===== src/rtl/hilo_md_ctrl.sv =====
// HI/LO multiply/divide sequencer: accepts MULT/MULTU/DIV/DIVU/MTHI/MTLO from EX,
// runs a 32-step shift-add multiply or restoring divide, and stalls IF..EX while busy.
module hilo_md_ctrl #(
   parameter bit MUL_FAST = 1'b0
) (
   input  logic        clk,
   input  logic        resetn,
   input  logic        op_valid,
   input  logic [2:0]  op,
   input  logic [31:0] src_a,
   input  logic [31:0] src_b,
   input  logic        flush,
   output logic        stall,
   output logic        busy,
   output logic        div_by_zero,
   output logic [31:0] hi,
   output logic [31:0] lo
);

   typedef enum logic [1:0] {IDLE, RUN, DONE} state_t;

   state_t      state_reg;
   logic [4:0]  count_reg;
   logic [31:0] opnd_reg;     // multiplicand or divisor magnitude
   logic [31:0] low_reg;      // multiplier bits, or dividend bits becoming quotient
   logic [31:0] acc_reg;      // product upper half, or partial remainder
   logic        is_div_reg;
   logic        neg_res_reg;
   logic        neg_rem_reg;

   logic        md_req, mt_hi, mt_lo, req_signed, req_div;
   logic [31:0] a_mag, b_mag;

   assign md_req     = op_valid && !op[2];
   assign mt_hi      = op_valid && (op == 3'b100);
   assign mt_lo      = op_valid && (op == 3'b101);
   assign req_signed = !op[0];
   assign req_div    = op[1];
   assign a_mag      = (req_signed && src_a[31]) ? -src_a : src_a;
   assign b_mag      = (req_signed && src_b[31]) ? -src_b : src_b;

   assign stall = !flush && (((state_reg == IDLE) && md_req) || (state_reg == RUN));
   assign busy  = (state_reg == RUN);

   logic [32:0] mul_sum;
   logic [32:0] div_shift;
   logic [31:0] div_diff;
   logic        div_ge;
   logic [31:0] acc_next, low_next;
   logic [63:0] fast_prod, mag_res, final_res;
   logic        last_step;

   always_comb begin
      mul_sum   = {1'b0, acc_reg} + (low_reg[0] ? {1'b0, opnd_reg} : 33'd0);
      // The shifted remainder needs 33 bits; the divisor fits in 32.
      div_shift = {acc_reg, low_reg[31]};
      div_ge    = (div_shift >= {1'b0, opnd_reg});
      div_diff  = div_shift[31:0] - opnd_reg;
      if (is_div_reg) begin
         acc_next = div_ge ? div_diff : div_shift[31:0];
         low_next = {low_reg[30:0], div_ge};
      end else begin
         acc_next = mul_sum[32:1];
         low_next = {mul_sum[0], low_reg[31:1]};
      end
      fast_prod = {32'd0, opnd_reg} * {32'd0, low_reg};
      if (MUL_FAST && !is_div_reg) begin
         mag_res   = fast_prod;
         last_step = (count_reg == 5'd0);
      end else begin
         mag_res   = {acc_next, low_next};
         last_step = (count_reg == 5'd31);
      end
      if (is_div_reg) begin
         final_res[63:32] = neg_rem_reg ? -mag_res[63:32] : mag_res[63:32];
         final_res[31:0]  = neg_res_reg ? -mag_res[31:0]  : mag_res[31:0];
      end else begin
         final_res = neg_res_reg ? -mag_res : mag_res;
      end
   end

   always_ff @(posedge clk or negedge resetn) begin
      if (!resetn) begin
         state_reg   <= IDLE;
         count_reg   <= 5'd0;
         opnd_reg    <= 32'd0;
         low_reg     <= 32'd0;
         acc_reg     <= 32'd0;
         is_div_reg  <= 1'b0;
         neg_res_reg <= 1'b0;
         neg_rem_reg <= 1'b0;
         div_by_zero <= 1'b0;
         hi          <= 32'd0;
         lo          <= 32'd0;
      end else if (flush) begin
         state_reg   <= IDLE;
         count_reg   <= 5'd0;
         div_by_zero <= 1'b0;
      end else begin
         case (state_reg)
            IDLE: begin
               div_by_zero <= 1'b0;
               if (md_req) begin
                  is_div_reg  <= req_div;
                  neg_res_reg <= req_signed && (src_a[31] ^ src_b[31]);
                  neg_rem_reg <= req_signed && src_a[31];
                  acc_reg     <= 32'd0;
                  count_reg   <= 5'd0;
                  opnd_reg    <= req_div ? b_mag : a_mag;
                  low_reg     <= req_div ? a_mag : b_mag;
                  if (req_div && (src_b == 32'd0)) begin
                     state_reg   <= DONE;
                     div_by_zero <= 1'b1;
                  end else begin
                     state_reg <= RUN;
                  end
               end else if (mt_hi) begin
                  hi <= src_a;
               end else if (mt_lo) begin
                  lo <= src_a;
               end
            end
            RUN: begin
               count_reg <= count_reg + 5'd1;
               acc_reg   <= acc_next;
               low_reg   <= low_next;
               if (last_step) begin
                  hi        <= final_res[63:32];
                  lo        <= final_res[31:0];
                  state_reg <= DONE;
               end
            end
            default: begin
               // DONE: the pipeline advances this cycle, so the held op is not restarted.
               state_reg   <= IDLE;
               count_reg   <= 5'd0;
               div_by_zero <= 1'b0;
            end
         endcase
      end
   end

endmodule


===== config.mk =====
export PLATFORM = ihp-sg13g2
export DESIGN_NAME = hilo_md_ctrl
export DESIGN_NICKNAME = d
export VERILOG_FILES = /design/src/rtl/hilo_md_ctrl.sv
export SDC_FILE = /design/constraint.sdc
export NUM_CORES = 1
export LEC_CHECK = 0
export BUFFER_PORTS_ARGS = -buffer_cell sg13g2_buf_2
export CAP_MARGIN = 10
export CORE_UTILIZATION = 45
export DETAILED_ROUTE_END_ITERATION = 7
export PLACE_DENSITY_LB_ADDON = 0.08
export SETUP_SLACK_MARGIN = 0.1
export SLEW_MARGIN = 40
export SYNTH_ARGS = -nofsm -noshare
export SYNTH_HDL_FRONTEND = slang
export SYNTH_SLANG_ARGS = --single-unit

===== constraint.sdc =====
create_clock -name clk -period 4.2 [get_ports clk]
set_input_delay 0.84 -clock clk [delete_from_list [all_inputs] [get_ports clk]]
set_output_delay 0.84 -clock clk [all_outputs]
set_load 0.01 [all_outputs]

===== ihp-sg13g2_excerpts/config.mk =====
# Excerpt of ihp-sg13g2/config.mk
# The design's config.mk overrides what is set with ?=.
export DONT_USE_CELLS += \
sg13g2_lgcp_1 \
sg13g2_sighold \
sg13g2_slgcp_1 \
sg13g2_dfrbp_2
export MIN_ROUTING_LAYER    ?= Metal2
export MAX_ROUTING_LAYER    ?= Metal5

===== ihp-sg13g2_excerpts/tech.lef =====
# Excerpt of ihp-sg13g2/lef/sg13g2_tech.lef
LAYER Metal2
  TYPE ROUTING ;
  DIRECTION VERTICAL ;
  PITCH 0.48 ;
  WIDTH 0.20 ;
END Metal2
LAYER Metal3
  TYPE ROUTING ;
  DIRECTION HORIZONTAL ;
  PITCH 0.42 ;
  WIDTH 0.20 ;
END Metal3
LAYER Metal4
  TYPE ROUTING ;
  DIRECTION VERTICAL ;
  PITCH 0.48 ;
  WIDTH 0.20 ;
END Metal4
LAYER Metal5
  TYPE ROUTING ;
  DIRECTION HORIZONTAL ;
  PITCH 0.42 ;
  WIDTH 0.20 ;
END Metal5
# Excerpt of ihp-sg13g2/lef/sg13g2_stdcell.lef
SITE CoreSite
  CLASS CORE ;
  SIZE 0.48 BY 3.78 ;
END CoreSite

===== ihp-sg13g2_excerpts/setRC.tcl =====
# Excerpt of ihp-sg13g2/setRC.tcl
# kohm/um and pF/um, for estimates until the routed wires are extracted.
set_layer_rc -layer Metal2 -resistance 2.53519E-03 -capacitance 1.69121E-04
set_layer_rc -layer Metal3 -resistance 1.54329E-03 -capacitance 1.82832E-04
set_layer_rc -layer Metal4 -resistance 6.31424E-04 -capacitance 1.66454E-04
set_layer_rc -layer Metal5 -resistance 6.84051E-04 -capacitance 8.57431E-05
set_wire_rc -signal -resistance 2.07259E-03 -capacitance 1.73072E-04
set_wire_rc -clock -resistance 2.48603E-03 -capacitance 1.44812E-04

===== ihp-sg13g2_excerpts/cells.lib =====
/* Parts of the Liberty data used for synthesis and timing (excerpt, values as in the source). It
   holds, for a selection of cell families, the type with the most instances after synthesis (run
   1). Some cells of the worst setup path after synthesis (run 1) are included. Delay tables are
   given for some arcs of that path, cut to the rows and columns near its slews and loads. Of an
   arc's conditions, only those that set its delay on the path are kept. The other tables are
   samples, cut to their first index points. Other cells, attributes and tables are omitted. */
/* ihp-sg13g2/lib/sg13g2_stdcell_typ_1p20V_25C.lib */
library (sg13g2_stdcell_typ_1p20V_25C) {
  delay_model : table_lookup;
  capacitive_load_unit (1,pf);
  leakage_power_unit : "1pW";
  time_unit : "1ns";
  voltage_unit : "1V";
  nom_temperature : 25;
  nom_voltage : 1.2;
  operating_conditions (sg13g2_stdcell_typ_1p20V_25C) {
    process : 1;
    temperature : 25;
    voltage : 1.2;
  }
  power_lut_template (POWER_7x7ds1) {
    variable_1 : input_transition_time;
    variable_2 : total_output_net_capacitance;
  }
  lu_table_template (TIMING_DELAY_7x7ds1) {
    variable_1 : input_net_transition;
    variable_2 : total_output_net_capacitance;
  }
  cell (sg13g2_a21o_1) {
    area : 12.7008;
    pin (X) {
      direction : "output";
      function : "((A1*A2)+B1)";
      timing () {
        related_pin : "B1";
        timing_sense : positive_unate;
        timing_type : combinational;
        when : "(A1 * !A2)";
        cell_rise (TIMING_DELAY_7x7ds1) {
          index_1 ("0.0186, 0.0966");
          index_2 ("0.001, 0.0234");
          values ( \
            "0.0528939, 0.119182", \
            "0.0869486, 0.154797" \
          );
        }
      }
    }
    pin (A1) {
      direction : "input";
      capacitance : 0.00271758;
      rise_capacitance : 0.00270998;
      fall_capacitance : 0.00272519;
    }
    pin (A2) {
      direction : "input";
      capacitance : 0.00280734;
      rise_capacitance : 0.00285139;
      fall_capacitance : 0.00276328;
    }
    pin (B1) {
      direction : "input";
      capacitance : 0.00263163;
      rise_capacitance : 0.00269596;
      fall_capacitance : 0.00256731;
    }
  }
  cell (sg13g2_buf_1) {
    area : 7.2576;
    cell_leakage_power : 110.317;
    pin (X) {
      direction : "output";
      function : "A";
    }
    pin (A) {
      direction : "input";
      capacitance : 0.00226339;
      rise_capacitance : 0.00229273;
      fall_capacitance : 0.00223405;
    }
  }
  cell (sg13g2_nand2_1) {
    area : 7.2576;
    cell_leakage_power : 81.2456;
    pin (Y) {
      direction : "output";
      function : "!(A*B)";
      internal_power () {
        related_pin : "B";
        rise_power (POWER_7x7ds1) {
          index_1 ("0.0186, 0.0966, 0.174");
          index_2 ("0.001, 0.0234");
          values ( \
            "0.00191815, 0.00206323", \
            "0.00176814, 0.00192937", \
            "0.00188254, 0.00186873" \
          );
        }
      }
    }
    pin (A) {
      direction : "input";
      capacitance : 0.00288593;
      rise_capacitance : 0.00292764;
      fall_capacitance : 0.00284422;
    }
    pin (B) {
      direction : "input";
      capacitance : 0.00297812;
      rise_capacitance : 0.00309603;
      fall_capacitance : 0.0028602;
    }
  }
  cell (sg13g2_nand3b_1) {
    area : 12.7008;
    pin (Y) {
      direction : "output";
      function : "!(!A_N*B*C)";
      timing () {
        related_pin : "C";
        timing_sense : negative_unate;
        timing_type : combinational;
        cell_fall (TIMING_DELAY_7x7ds1) {
          index_1 ("0.0966, 0.174");
          index_2 ("0.001, 0.0234");
          values ( \
            "0.0852217, 0.226951", \
            "0.10193, 0.253028" \
          );
        }
      }
    }
    pin (A_N) {
      direction : "input";
      capacitance : 0.00222256;
      rise_capacitance : 0.00225252;
      fall_capacitance : 0.00219259;
    }
    pin (B) {
      direction : "input";
      capacitance : 0.00297309;
      rise_capacitance : 0.00307879;
      fall_capacitance : 0.00286738;
    }
    pin (C) {
      direction : "input";
      capacitance : 0.00298984;
      rise_capacitance : 0.00311115;
      fall_capacitance : 0.00286853;
    }
  }
  cell (sg13g2_nor3_1) {
    area : 9.072;
    pin (Y) {
      direction : "output";
      function : "!(A+B+C)";
      timing () {
        related_pin : "C";
        timing_sense : negative_unate;
        timing_type : combinational;
        cell_rise (TIMING_DELAY_7x7ds1) {
          index_1 ("0.0966, 0.174");
          index_2 ("0.001, 0.0234, 0.039");
          values ( \
            "0.079928, 0.28532, 0.42247", \
            "0.0963977, 0.315647, 0.452484" \
          );
        }
      }
    }
    pin (A) {
      direction : "input";
      capacitance : 0.00301098;
      rise_capacitance : 0.00297013;
      fall_capacitance : 0.00305182;
    }
    pin (B) {
      direction : "input";
      capacitance : 0.00302226;
      rise_capacitance : 0.00301265;
      fall_capacitance : 0.00303188;
    }
    pin (C) {
      direction : "input";
      capacitance : 0.00289876;
      rise_capacitance : 0.00297618;
      fall_capacitance : 0.00282134;
    }
  }
  cell (sg13g2_o21ai_1) {
    area : 9.072;
    cell_leakage_power : 126.64;
    pin (Y) {
      direction : "output";
      function : "!((A1+A2)*B1)";
      internal_power () {
        related_pin : "B1";
        rise_power (POWER_7x7ds1) {
          index_1 ("0.0186, 0.0966, 0.174");
          index_2 ("0.001, 0.0234, 0.039");
          values ( \
            "0.00172614, 0.00224959, 0.00224182", \
            "0.00156982, 0.00200902, 0.00204874", \
            "0.00172095, 0.00186158, 0.00200056" \
          );
        }
      }
    }
    pin (A1) {
      direction : "input";
      capacitance : 0.00337155;
      rise_capacitance : 0.00346418;
      fall_capacitance : 0.00327892;
    }
    pin (A2) {
      direction : "input";
      capacitance : 0.0033406;
      rise_capacitance : 0.00352754;
      fall_capacitance : 0.00315366;
    }
    pin (B1) {
      direction : "input";
      capacitance : 0.00320963;
      rise_capacitance : 0.00329962;
      fall_capacitance : 0.00311964;
    }
  }
  cell (sg13g2_or4_1) {
    area : 14.5152;
    pin (X) {
      direction : "output";
      function : "(A+B+C+D)";
      timing () {
        related_pin : "D";
        timing_sense : positive_unate;
        timing_type : combinational;
        cell_fall (TIMING_DELAY_7x7ds1) {
          index_1 ("0.0186, 0.0966");
          index_2 ("0.001, 0.0234");
          values ( \
            "0.140717, 0.227439", \
            "0.166576, 0.253652" \
          );
        }
      }
    }
    pin (A) {
      direction : "input";
      capacitance : 0.00258785;
      rise_capacitance : 0.00260102;
      fall_capacitance : 0.00257468;
    }
    pin (B) {
      direction : "input";
      capacitance : 0.00249715;
      rise_capacitance : 0.00253225;
      fall_capacitance : 0.00246206;
    }
    pin (C) {
      direction : "input";
      capacitance : 0.00246439;
      rise_capacitance : 0.00251537;
      fall_capacitance : 0.00241342;
    }
    pin (D) {
      direction : "input";
      capacitance : 0.00238229;
      rise_capacitance : 0.00248657;
      fall_capacitance : 0.00227801;
    }
  }
}

**Use of the excerpt's cells after synthesis (run 1)**

Cells by type:

| cell | count | total area (µm²) |
|---|---|---|
| nand2_1 | 358 | 2598.2 |
| o21ai_1 | 336 | 3048.2 |
| buf_1 | 234 | 1698.3 |
| nor3_1 | 66 | 598.8 |
| a21o_1 | 62 | 787.4 |
| or4_1 | 21 | 304.8 |
| nand3b_1 | 14 | 177.8 |
| types not in the excerpt (33) | 1613 | 24123.5 |
| total | 2704 | 33337.1 |

**Slew, load and delay along the worst setup path after synthesis (run 1)**

OpenSTA, ideal clock, no wires.

- Path kind: input -> register
- Arrival at the input port: 0.8400 ns

Arcs:

| cell | arc | edge in and out | input slew (ns) | fanout | output load (pF) | cell delay (ns) |
|---|---|---|---|---|---|---|
| buf_1 | A to X | fall to fall | 0.0000 | 5 | 0.0129 | 0.0741 |
| or4_1 | B to X | fall to fall | 0.0488 | 1 | 0.0022 | 0.1964 |
| buf_1 | A to X | fall to fall | 0.0397 | 3 | 0.0086 | 0.0805 |
| nor4_1 | C to Y | fall to rise | 0.0372 | 2 | 0.0062 | 0.1649 |
| nand2b_1 | B to Y | rise to fall | 0.1652 | 4 | 0.0112 | 0.1293 |
| or4_1 | C to X | fall to fall | 0.0923 | 2 | 0.0051 | 0.2065 |
| or4_1 | D to X | fall to fall | 0.0490 | 2 | 0.0051 | 0.1668 |
| or4_1 | D to X | fall to fall | 0.0488 | 2 | 0.0053 | 0.1672 |
| or4_1 | C to X | fall to fall | 0.0493 | 2 | 0.0057 | 0.1945 |
| nor2_1 | B to Y | fall to rise | 0.0506 | 3 | 0.0093 | 0.0956 |
| nand3b_1 | C to Y | rise to fall | 0.0984 | 3 | 0.0088 | 0.1352 |
| nor3_1 | C to Y | fall to rise | 0.1026 | 2 | 0.0062 | 0.1287 |
| nand2b_1 | B to Y | rise to fall | 0.1262 | 2 | 0.0057 | 0.0903 |
| nor2_1 | B to Y | fall to rise | 0.0581 | 2 | 0.0066 | 0.0820 |
| o21ai_1 | A2 to Y | rise to fall | 0.0792 | 2 | 0.0055 | 0.0781 |
| mux2_1 | A0 to X | fall to fall | 0.0594 | 1 | 0.0030 | 0.1204 |
| a21oi_1 | A2 to Y | fall to rise | 0.0362 | 1 | 0.0027 | 0.0713 |
| a21o_1 | B1 to X | rise to rise | 0.0553 | 1 | 0.0014 | 0.0701 |

- Arrival time: 3.0920 ns
- Required time: 4.0830 ns
- Setup slack: 0.9910 ns

==> results of run 1 <==
cell families (layout without fill, tap and decap cells):
| family | Yosys count | after routing |
|---|---|---|
| xor+xnor | 219 | 219 |
| simple gates | 1089 | 1089 |
| flops | 171 | 171 |
| buf+inv | 446 | 581 |
| mux | 84 | 84 |
| compound gates | 695 | 695 |
routing by layer:
metal | track usage | vias up | share of wire
Metal5 | 0 | - | 0.0028
Metal4 | 0.007656 | 21 | 0.066
Metal3 | 0.2114 | 815 | 0.44
Metal2 | 0.3204 | 9460 | 0.49
Metal1 | - | 9552 | -
power by group:
part           internal (mW)  total (mW)  switching (mW)
sequential              2.99        3.37           0.377
combinational           1.83        4.96            3.13
clock                   1.14        1.72           0.579
cell usage in the layout, fill, tap and decap left out, types with 62 or more instances in the layout:
cell | synthesis | final
xor2_1 | 76 | 76
buf_1 | 234 | 285
dfrbpq_1 | 171 | 171
buf_2 | 65 | 140
mux2_1 | 84 | 84
nor3_1 | 66 | 66
nor2_1 | 212 | 212
a22oi_1 | 67 | 67
a21oi_1 | 181 | 181
nand2_1 | 358 | 358
o21ai_1 | 336 | 336
nand3_1 | 66 | 66
a21o_1 | 62 | 62
xnor2_1 | 143 | 143
inv_1 | 92 | 103
metrics by stage:
step                        util  std cells  power (mW)  setup slack (ns)
final                     0.4797       2839       10.05            0.3824
after floorplan                -       2704       6.952            0.9910
after global placement    0.4582       2778       8.233            0.4762
after CTS                 0.4796       2838       10.01            0.4207
after detailed placement  0.4582       2778       8.271            0.4342
after global routing      0.4797       2839       10.68            0.1032
critical path, stage by stage (launching register included):
cell and delay (ns):
dfrbpq_1 0.29, buf_2 0.18, nand2_1 0.11, o21ai_1 0.17, nor4_1 0.14, or4_1 0.31
a22oi_1 0.33, buf_1 0.26, buf_1 0.18, nand3_1 0.10, and3_1 0.16, or4_1 0.28
or2_1 0.14, a21oi_1 0.39, nand2_1 0.18, nor4_2 0.17, or3_1 0.12, a21oi_1 0.09
o21ai_1 0.10
area by class of cell:
class	count	share of cell area
Timing Repair Buffer	425	0.09544
Inverter	96	0.01515
Clock buffer	49	0.04300
Sequential cell	171	0.2395
Multi-Input combinational cell	2087	0.6052
Clock inverter	11	0.001712
worst paths after layout:
| path | startpoint | endpoint | slack (ns) | depth (start not counted) |
|---|---|---|---|---|
| min in group asynchronous | resetn | low_reg[5]$_DFFE_PN0P_ | 0.97 | 2 |
| max | opnd_reg[13]$_DFFE_PN0P_ | hi[29]$_DFFE_PN0P_ | 0.38 | 18 |
| max in group asynchronous | resetn | opnd_reg[27]$_DFFE_PN0P_ | 2.28 | 5 |
| min reg2reg | lo[0]$_DFFE_PN0P_ | lo[0]$_DFFE_PN0P_ | 0.29 | 2 |
| max reg2reg | opnd_reg[13]$_DFFE_PN0P_ | hi[29]$_DFFE_PN0P_ | 0.38 | 18 |
| min | lo[0]$_DFFE_PN0P_ | lo[0]$_DFFE_PN0P_ | 0.29 | 2 |
==> impl_metrics.toml, run 1 <==
[worst_setup_path]
cp_max_fo = 8
critPathKind = "reg2reg"
critPathRequiredTime_ns = 4.45
start_kind = "flop"
cp_data_arrival_time_ns = 4.07
cp-end-kind = "flop"

[sta]
rsz0062_at_grt = "no"
clock_skew_ns = 0.03437
slew-limit-headroom = 0.7670
setup_viol = 0
hold_viol = 0
tightest_slew_ns = 0.5842
fmax_mhz = 261.9
tns_ns = 0
drv_fanout = 1
fin_crit_ns = 3.818
timing.hold.ws_ns = 0.2851
post-route-period-util = 0.9089
drv_slew = 0

[floorplan]
n_tap_cell = 0
num_rows = 71
initial_utilization = 0.4572
die_h_um = 307.2
die_x_um = 307.2
ioPinCount = 138
dieArea_mm2 = 0.09437
coreArea_mm2 = 0.07291

[yosys]
yosys_warnings = 1
netlist_area_mm2 = 0.03334
ys_types = 40
netlist_top_cells_count = "nand2_1, o21ai_1, buf_1"
yosysMostFrequentCell = "nand2_1"
yosysTopAreaCell = "dfrbpq_1"
yosys-top-cells-area = "dfrbpq_1, o21ai_1, nand2_1"
synthCells = 2704
yosys.area_share.simple = 0.2864
netlist.area_leader.share = 0.2513
synth-seq-cells = 171
avgSynthCellArea_um2 = 12.33
synth-seq-area-share = 0.2513
synth_compound_area_frac = 0.2074
synth_comb_area_leader = "simple AND/OR/NAND/NOR gates"
synth-main-ff-cell = "dfrbpq_1"
synth_xor_area_frac = 0.09535
muxShareOfSynthArea = 0.04572
synth_nets = 2775

[run_status]
violations = "fanout limit"
outcome = "finished, violations left"

[detailed_routing]
wl_metal4_um = 6424
wl_per_cell_um = 34.19
drt_iter0_markers = 1362
metal2_length_um = 47610
dr.pass1.iters = 4
drc = 0
routed_wl_um = 97070
viasPerCell = 6.991
vias = 19850
detail-route-antenna-nets = 0
wl_metal3_um = 42760

[finish]
finalInstanceArea_mm2 = 0.03498
seq_area_mm2 = 0.008377
num-fill-cells = 4626
diodes = 0
multi_input_area_mm2 = 0.02117
finish.net_count = 2901
drive_above_1_share = 0.07679
area_delta_synth_final_pct = 4.920

[global_routing]
grt_pass1_vias = 19220
grt_max_degree = 17
antenna_found_initial = 0
grt_use_total = 0.1321
gr-total-overflow = 0
grt_pass1_wl_um = 142000

[clocking]
cts_resized = 0
path_clk_slew_ns = 0.03
cts_setup_buffers = 0
cts_tree = "done"
ctsHoldBuffers = 0
cts_made_buffers = 49
cts_root_buf = "buf_8"
cts.sink_count = 171
cts_max_path_buffers = 3
h-tree-depth = 5
clk_latency_ns = 0.40

[job]
max_cap_violations = 0

[pwr]
p_leak_nw = 2496
vdd.ir_drop.worst_mv = 15.24
p_per_area_mw_per_mm2 = 287.4

[place]
finalWeightedCongestion = 0.5553
dp.final_hpwl_um = 81420
post_dp_cell_area_mm2 = 0.03341
io_buffers = 137

[worst_hold_path]
hp-class = "reg2reg"
Power figures use the tool's default switching activity.
==> run 2, diff against run 1 <==
--- a/config.mk
+++ b/config.mk
@@ -8,8 +8,8 @@
 export BUFFER_PORTS_ARGS = -buffer_cell sg13g2_buf_2
 export CAP_MARGIN = 10
 export CORE_UTILIZATION = 45
+export CTS_CLUSTER_DIAMETER = 30
 export DETAILED_ROUTE_END_ITERATION = 7
-export PLACE_DENSITY_LB_ADDON = 0.08
 export SETUP_SLACK_MARGIN = 0.1
 export SLEW_MARGIN = 40
 export SYNTH_ARGS = -nofsm -noshare
==> constraint.sdc (replaced) <==
create_clock -name clk -period 4.24 [get_ports clk]
set_input_delay 0.848 -clock clk [delete_from_list [all_inputs] [get_ports clk]]
set_output_delay 0.848 -clock clk [all_outputs]
set_load 0.01 [all_outputs]
==> run 2 against run 1 <==
The run still ends with fanout limit unresolved. Final area decreased by 0.32%. Worst setup slack improved by 0.082 ns. Worst hold slack worse by 0.0034 ns. Die area unchanged. Non-clock buffer count fell by 15. Register-to-register slack gained 0.08 ns. Clock power about the same. First-iteration DRC count grew 21%. Combinational power is 3% lower. Highest routed layer unchanged.
==> impl_metrics.toml, run 2 (synthesis gave the netlist of run 1 again) <==
[sta]
clock_skew_ns = 0.009445
setup_viol = 0
fmax_mhz = 264.8
post-route-period-util = 0.8906
rsz0062_at_grt = "no"
drv_fanout = 1
tns_ns = 0
hold_viol = 0
slew-limit-headroom = 0.7616
tightest_slew_ns = 0.5976
drv_slew = 0
fin_crit_ns = 3.776
fin_ws_ns = 0.4640

[worst_setup_path]
start_kind = "flop"
r2r_start = "opnd_reg[0]$_DFFE_PN0P_"
cp-end-kind = "flop"
cp_max_fo = 8
critPathKind = "reg2reg"
worstSetupStartpoint = "opnd_reg[0]$_DFFE_PN0P_"
critPathRequiredTime_ns = 4.49
cp_data_arrival_time_ns = 4.02

[detailed_routing]
routed_wl_um = 92190
wl_per_cell_um = 32.64
viasPerCell = 7.031
vias = 19860
drc = 0
drt_iter0_markers = 1643
dr.pass1.iters = 5
detail-route-antenna-nets = 0

[global_routing]
grt_use_total = 0.1246
grt_max_degree = 17
gr-total-overflow = 0
grt_pass1_vias = 18980
grt_pass1_wl_um = 136500
antenna_found_initial = 0

[clocking]
cts.sink_count = 171
cts_resized = 0
ctsHoldBuffers = 0
path_clk_slew_ns = 0.03
clk_latency_ns = 0.38
cts_max_path_buffers = 3
cts_root_buf = "buf_8"
h-tree-depth = 5
cts_setup_buffers = 0
cts_made_buffers = 49
cts_tree = "done"

[floorplan]
n_tap_cell = 0
dieArea_mm2 = 0.09437
coreArea_mm2 = 0.07291
num_rows = 71
die_h_um = 307.2
ioPinCount = 138
die_x_um = 307.2
initial_utilization = 0.4572

[finish]
final_common_cell = "nand2_1"
finish.net_count = 2886
area_delta_synth_final_pct = 4.588
drive_above_1_share = 0.07684
diodes = 0
mostFrequentLayoutCells = "nand2_1, o21ai_1, buf_1"
finalInstanceArea_mm2 = 0.03487

[pwr]
combPwrFrac = 0.488
p_int_mw = 5.885
vdd.ir_drop.worst_mv = 20.55
p_switching_mw = 3.972
p_per_area_mw_per_mm2 = 282.8
p_leak_nw = 2518
seqPwrFrac = 0.339
pwr-share-clk = 0.173
swShare = 0.4029

[worst_hold_path]
hp-class = "reg2reg"
worstHoldStart = "lo[15]$_DFFE_PN0P_"

[place]
io_buffers = 137
dp.final_hpwl_um = 76730
pre_cts_ws_ns = 0.5421
finalWeightedCongestion = 0.5675
post_dp_cell_area_mm2 = 0.03331

[run_status]
outcome = "finished, violations left"
violations = "fanout limit"

[job]
max_cap_violations = 0
run 2: stage by stage:
step	std cells	total power, mW	utilization	hold WS [ns]
final	2824	9.860	0.4782	0.2817
after global routing	2824	10.42	0.4782	0.3010
after CTS	2824	9.774	0.4782	0.2842
after detailed placement	2764	8.062	0.4568	0.2772
after global placement	2764	7.988	0.4568	0.2744
after floorplan	2704	6.887	-	0.2624
run 2: path summary, 6_finish.rpt:
kind / cells after the start / slack [ns] / to
max: 18 / 0.46 / hi[30]$_DFFE_PN0P_
min: 2 / 0.28 / lo[15]$_DFFE_PN0P_
max reg2reg: 18 / 0.46 / hi[30]$_DFFE_PN0P_
min reg2reg: 2 / 0.28 / lo[15]$_DFFE_PN0P_
max in group asynchronous: 6 / 2.31 / opnd_reg[11]$_DFFE_PN0P_
min in group asynchronous: 1 / 0.74 / lo[9]$_DFFE_PN0P_
run 2: critical path, stage by stage, from the launching register on:
cell	delay [ns]
dfrbpq_1	0.18
buf_1	0.14
nor2b_2	0.14
a221oi_1	0.23
nand4_1	0.37
a21oi_2	0.17
or4_1	0.18
a22oi_1	0.28
nand2_2	0.13
buf_1	0.23
and4_1	0.21
a221oi_1	0.09
a221oi_1	0.28
and4_1	0.30
nand3_1	0.21
or4_1	0.27
a21oi_1	0.11
nor3_2	0.06
o21ai_1	0.09
run 2: metal layers:
metal   global-route usage  part of all wire  vias to the layer above  wire (um)
Metal2              0.3038              0.49                     9466      44870
Metal1                   -                 -                     9519          -
Metal3              0.1999              0.45                      866      41160
Metal4            0.004729             0.067                        4       6144
Metal5          0.00003649           0.00021                        -         19
run 2: layout make-up:
| class | instances | area (um^2) |
|---|---|---|
| Multi-Input combinational cell | 2087 | 21170 |
| Timing Repair Buffer | 410 | 3228 |
| Inverter | 96 | 529.8 |
| Clock inverter | 11 | 59.88 |
| Sequential cell | 171 | 8377 |
| Clock buffer | 49 | 1504 |
| Fill cell | 4557 | 38040 |
run 2: power groups by stage:
stage	Combinational [mW]	Clock (mW)	Sequential [mW]
after global routing	5.25	1.77	3.40
after global placement	4.64	0	3.35
after floorplan	3.72	0	3.17
final	4.82	1.70	3.34
after detailed placement	4.71	0	3.36
after CTS	4.74	1.70	3.34
==> run 3, diff against run 2 <==
--- a/config.mk
+++ b/config.mk
@@ -5,11 +5,14 @@
 export SDC_FILE = /design/constraint.sdc
 export NUM_CORES = 1
 export LEC_CHECK = 0
+export ABC_AREA = 1
 export BUFFER_PORTS_ARGS = -buffer_cell sg13g2_buf_2
 export CAP_MARGIN = 10
 export CORE_UTILIZATION = 45
+export CTS_BUF_LIST = sg13g2_buf_16
 export CTS_CLUSTER_DIAMETER = 30
 export DETAILED_ROUTE_END_ITERATION = 7
+export PLACE_DENSITY_LB_ADDON = 0.25
 export SETUP_SLACK_MARGIN = 0.1
 export SLEW_MARGIN = 40
 export SYNTH_ARGS = -nofsm -noshare
==> run 3 against run 2 <==
The run still ends with fanout limit unresolved. Wire length shrank 9.7%. Sequential share of layout area is 1.4 points higher. Clock skew down 0.0020 ns. Critical path depth is 29 higher. Global-route usage shrank 0.22 points. Critical path type unchanged. Critical endpoint is now hi[21]$_DFFE_PN0P_. Largest power group unchanged.
==> impl_metrics.toml, run 3 <==
[run_status]
outcome = "finished, violations left"
violations = "fanout limit"

[sta]
drv_fanout = 1
post-route-period-util = 0.9645
fmax_mhz = 244.5
rsz0062_at_grt = "yes"
drv_slew = 0
fin_crit_ns = 4.089
setup_viol = 0
clock_skew_ns = 0.007420
hold_viol = 0
tightest_slew_ns = 0.5260
timing.hold.ws_ns = 0.2847
slew-limit-headroom = 0.7902

[detailed_routing]
detail-route-antenna-nets = 0
vias = 17840
wl_metal3_um = 35610
dr.pass1.iters = 7
wl_per_cell_um = 29.90
viasPerCell = 6.406
highest_layer = "Metal5"
drc = 0
drt_iter0_markers = 1318
metal2_length_um = 40570
routed_wl_um = 83250
wl_metal4_um = 6865

[clocking]
cts_root_buf = "buf_16"
cts.sink_count = 171
cts_tree = "done"
h-tree-depth = 5
clk_latency_ns = 0.29
cts_made_buffers = 49
cts_max_path_buffers = 3
ctsHoldBuffers = 0
path_clk_slew_ns = 0.02

[finish]
final_common_cell = "nand2_1"
area_delta_synth_final_pct = 10.39
drive_above_1_share = 0.1645
mostFrequentLayoutCells = "nand2_1, buf_1, inv_1"
diodes = 0
seq_area_mm2 = 0.008386
finalInstanceArea_mm2 = 0.03303
finish.net_count = 2846
num-fill-cells = 4027
multi_input_area_mm2 = 0.01666
final_cell_count_no_fill = 2784

[floorplan]
initial_utilization = 0.4592
die_h_um = 292.9
ioPinCount = 138
die_x_um = 292.9
coreArea_mm2 = 0.06516
num_rows = 67
n_tap_cell = 0
dieArea_mm2 = 0.08577

[place]
io_buffers = 137
dp.final_hpwl_um = 67510
post_dp_cell_area_mm2 = 0.02952
finalWeightedCongestion = 0.5408
dp_cells = 2610

[worst_setup_path]
reg2reg_to = "hi[21]$_DFFE_PN0P_"
critPathRequiredTime_ns = 4.40
cp_max_fo = 7
start_kind = "flop"
cp_data_arrival_time_ns = 4.25
regToRegSetupSlack_ns = 0.15
cp-end-kind = "flop"
slowest_delay_ns = 0.22
worst_path_max_delay_cell = "dfrbpq_2"
cp_common_cell = "buf_1"
rr_worst_depth = 47
worstSetupStartpoint = "low_reg[0]$_DFFE_PN0P_"
crit_end = "hi[21]$_DFFE_PN0P_"
critPathKind = "reg2reg"
r2r_start = "low_reg[0]$_DFFE_PN0P_"

[yosys]
synth_nets = 2505
synth-seq-area-share = 0.2800
yosysTopAreaCell = "dfrbpq_1"
synth-main-ff-cell = "dfrbpq_1"
synth-seq-cells = 171
synthCells = 2434
netlist.area_leader.share = 0.2800
avgSynthCellArea_um2 = 12.29
netlist_area_mm2 = 0.02992
yosys-top-cells-area = "dfrbpq_1, nand2_1, o21ai_1"
yosys_warnings = 1
yosysMostFrequentCell = "nand2_1"
netlist_top_cells_count = "nand2_1, inv_1, o21ai_1"
ys_types = 40

[global_routing]
grt_pass1_wl_um = 120000
grt_pass1_vias = 16510
grt_use_total = 0.1224
gr-total-overflow = 0
antenna_found_initial = 0
grt_max_degree = 17

[pwr]
p_leak_nw = 2173
vdd.ir_drop.worst_mv = 19.82
p_per_area_mw_per_mm2 = 384.1

[worst_hold_path]
hp-class = "reg2reg"

[job]
max_cap_violations = 0
run 3: cell count changes after synthesis, moves of 50 or more:
cell,before,now
nand3_1,66,144
and2_1,61,11
buf_8,19,71
buf_2,65,4
o21ai_1,336,238
xnor2_1,143,73
mux2_1,84,7
inv_1,92,253
nand2_2,2,88
buf_1,234,75
run 3: how the worst min path moves through the flow:
stage / cells past startpoint / start / end / slack [ns]
2_1_floorplan: 2 / count_reg[2]$_DFFE_PN0P_ / count_reg[2]$_DFFE_PN0P_ / 0.27
6_report: 2 / hi[26]$_DFFE_PN0P_ / hi[26]$_DFFE_PN0P_ / 0.28
3_3_place_gp: 2 / hi[26]$_DFFE_PN0P_ / hi[26]$_DFFE_PN0P_ / 0.28
3_5_place_dp: 2 / lo[6]$_DFFE_PN0P_ / lo[6]$_DFFE_PN0P_ / 0.28
4_1_cts: 2 / hi[27]$_DFFE_PN0P_ / hi[27]$_DFFE_PN0P_ / 0.29
5_1_grt: 2 / lo[6]$_DFFE_PN0P_ / lo[6]$_DFFE_PN0P_ / 0.30
run 3: stage by stage:
step	setup TNS, ns	util	setup slack, ns	power (mW)
final	0	0.5069	0.1507	12.69
after global routing	-0.8137	0.5069	-0.1045	13.45
after CTS	0	0.4885	0.1375	12.03
after detailed placement	0	0.4531	0.07966	9.621
after global placement	0	0.4531	0.1466	9.530
after floorplan	0	-	0.4022	8.554
run 3: cell type report:
class | count | area share
Clock buffer | 49 | 0.06729
Timing Repair Buffer | 483 | 0.1215
Multi-Input combinational cell | 1783 | 0.5045
Inverter | 287 | 0.05108
Sequential cell | 171 | 0.2539
Clock inverter | 11 | 0.001813
run 3: per-layer routing:
layer	global-route usage	vias to the layer above
Metal1	-	8660
Metal2	0.3021	8258
Metal3	0.1916	891
Metal4	0.007035	26
Metal5	0	-
run 3: cell families (layout without fill, tap and decap cells):
family                 count (synthesis)  count (layout)  synth area share
AND/OR/NAND/NOR                     1117            1117            0.3179
XOR/XNOR                             107             107           0.05191
buffers and inverters                480             830            0.1700
AO/OA/AOI/OAI                        552             552            0.1760
flip-flops                           171             171            0.2800
multiplexers                           7               7          0.004245
run 3: timing repair:
| item | 4_1_cts | 5_1_grt |
|---|---|---|
| setup endpoints to repair | 2 | 38 |
| resized for setup | 1 | 74 |
| pin swaps | 0 | 34 |
| setup buffers | 3 | 111 |
run 3: worst max-delay path, delay by kind of cell (launching register included):
kind,cells,cell delay (ns)
buf+inv,30,2.12
simple gates,14,1.36
compound gates,3,0.25
flops,1,0.22
run 3: power breakdown:
group          switching [mW]  internal (mW)  total [mW]
Combinational            4.22           2.61        6.82
Clock                   0.674           1.68        2.36
Sequential              0.391           3.11        3.51
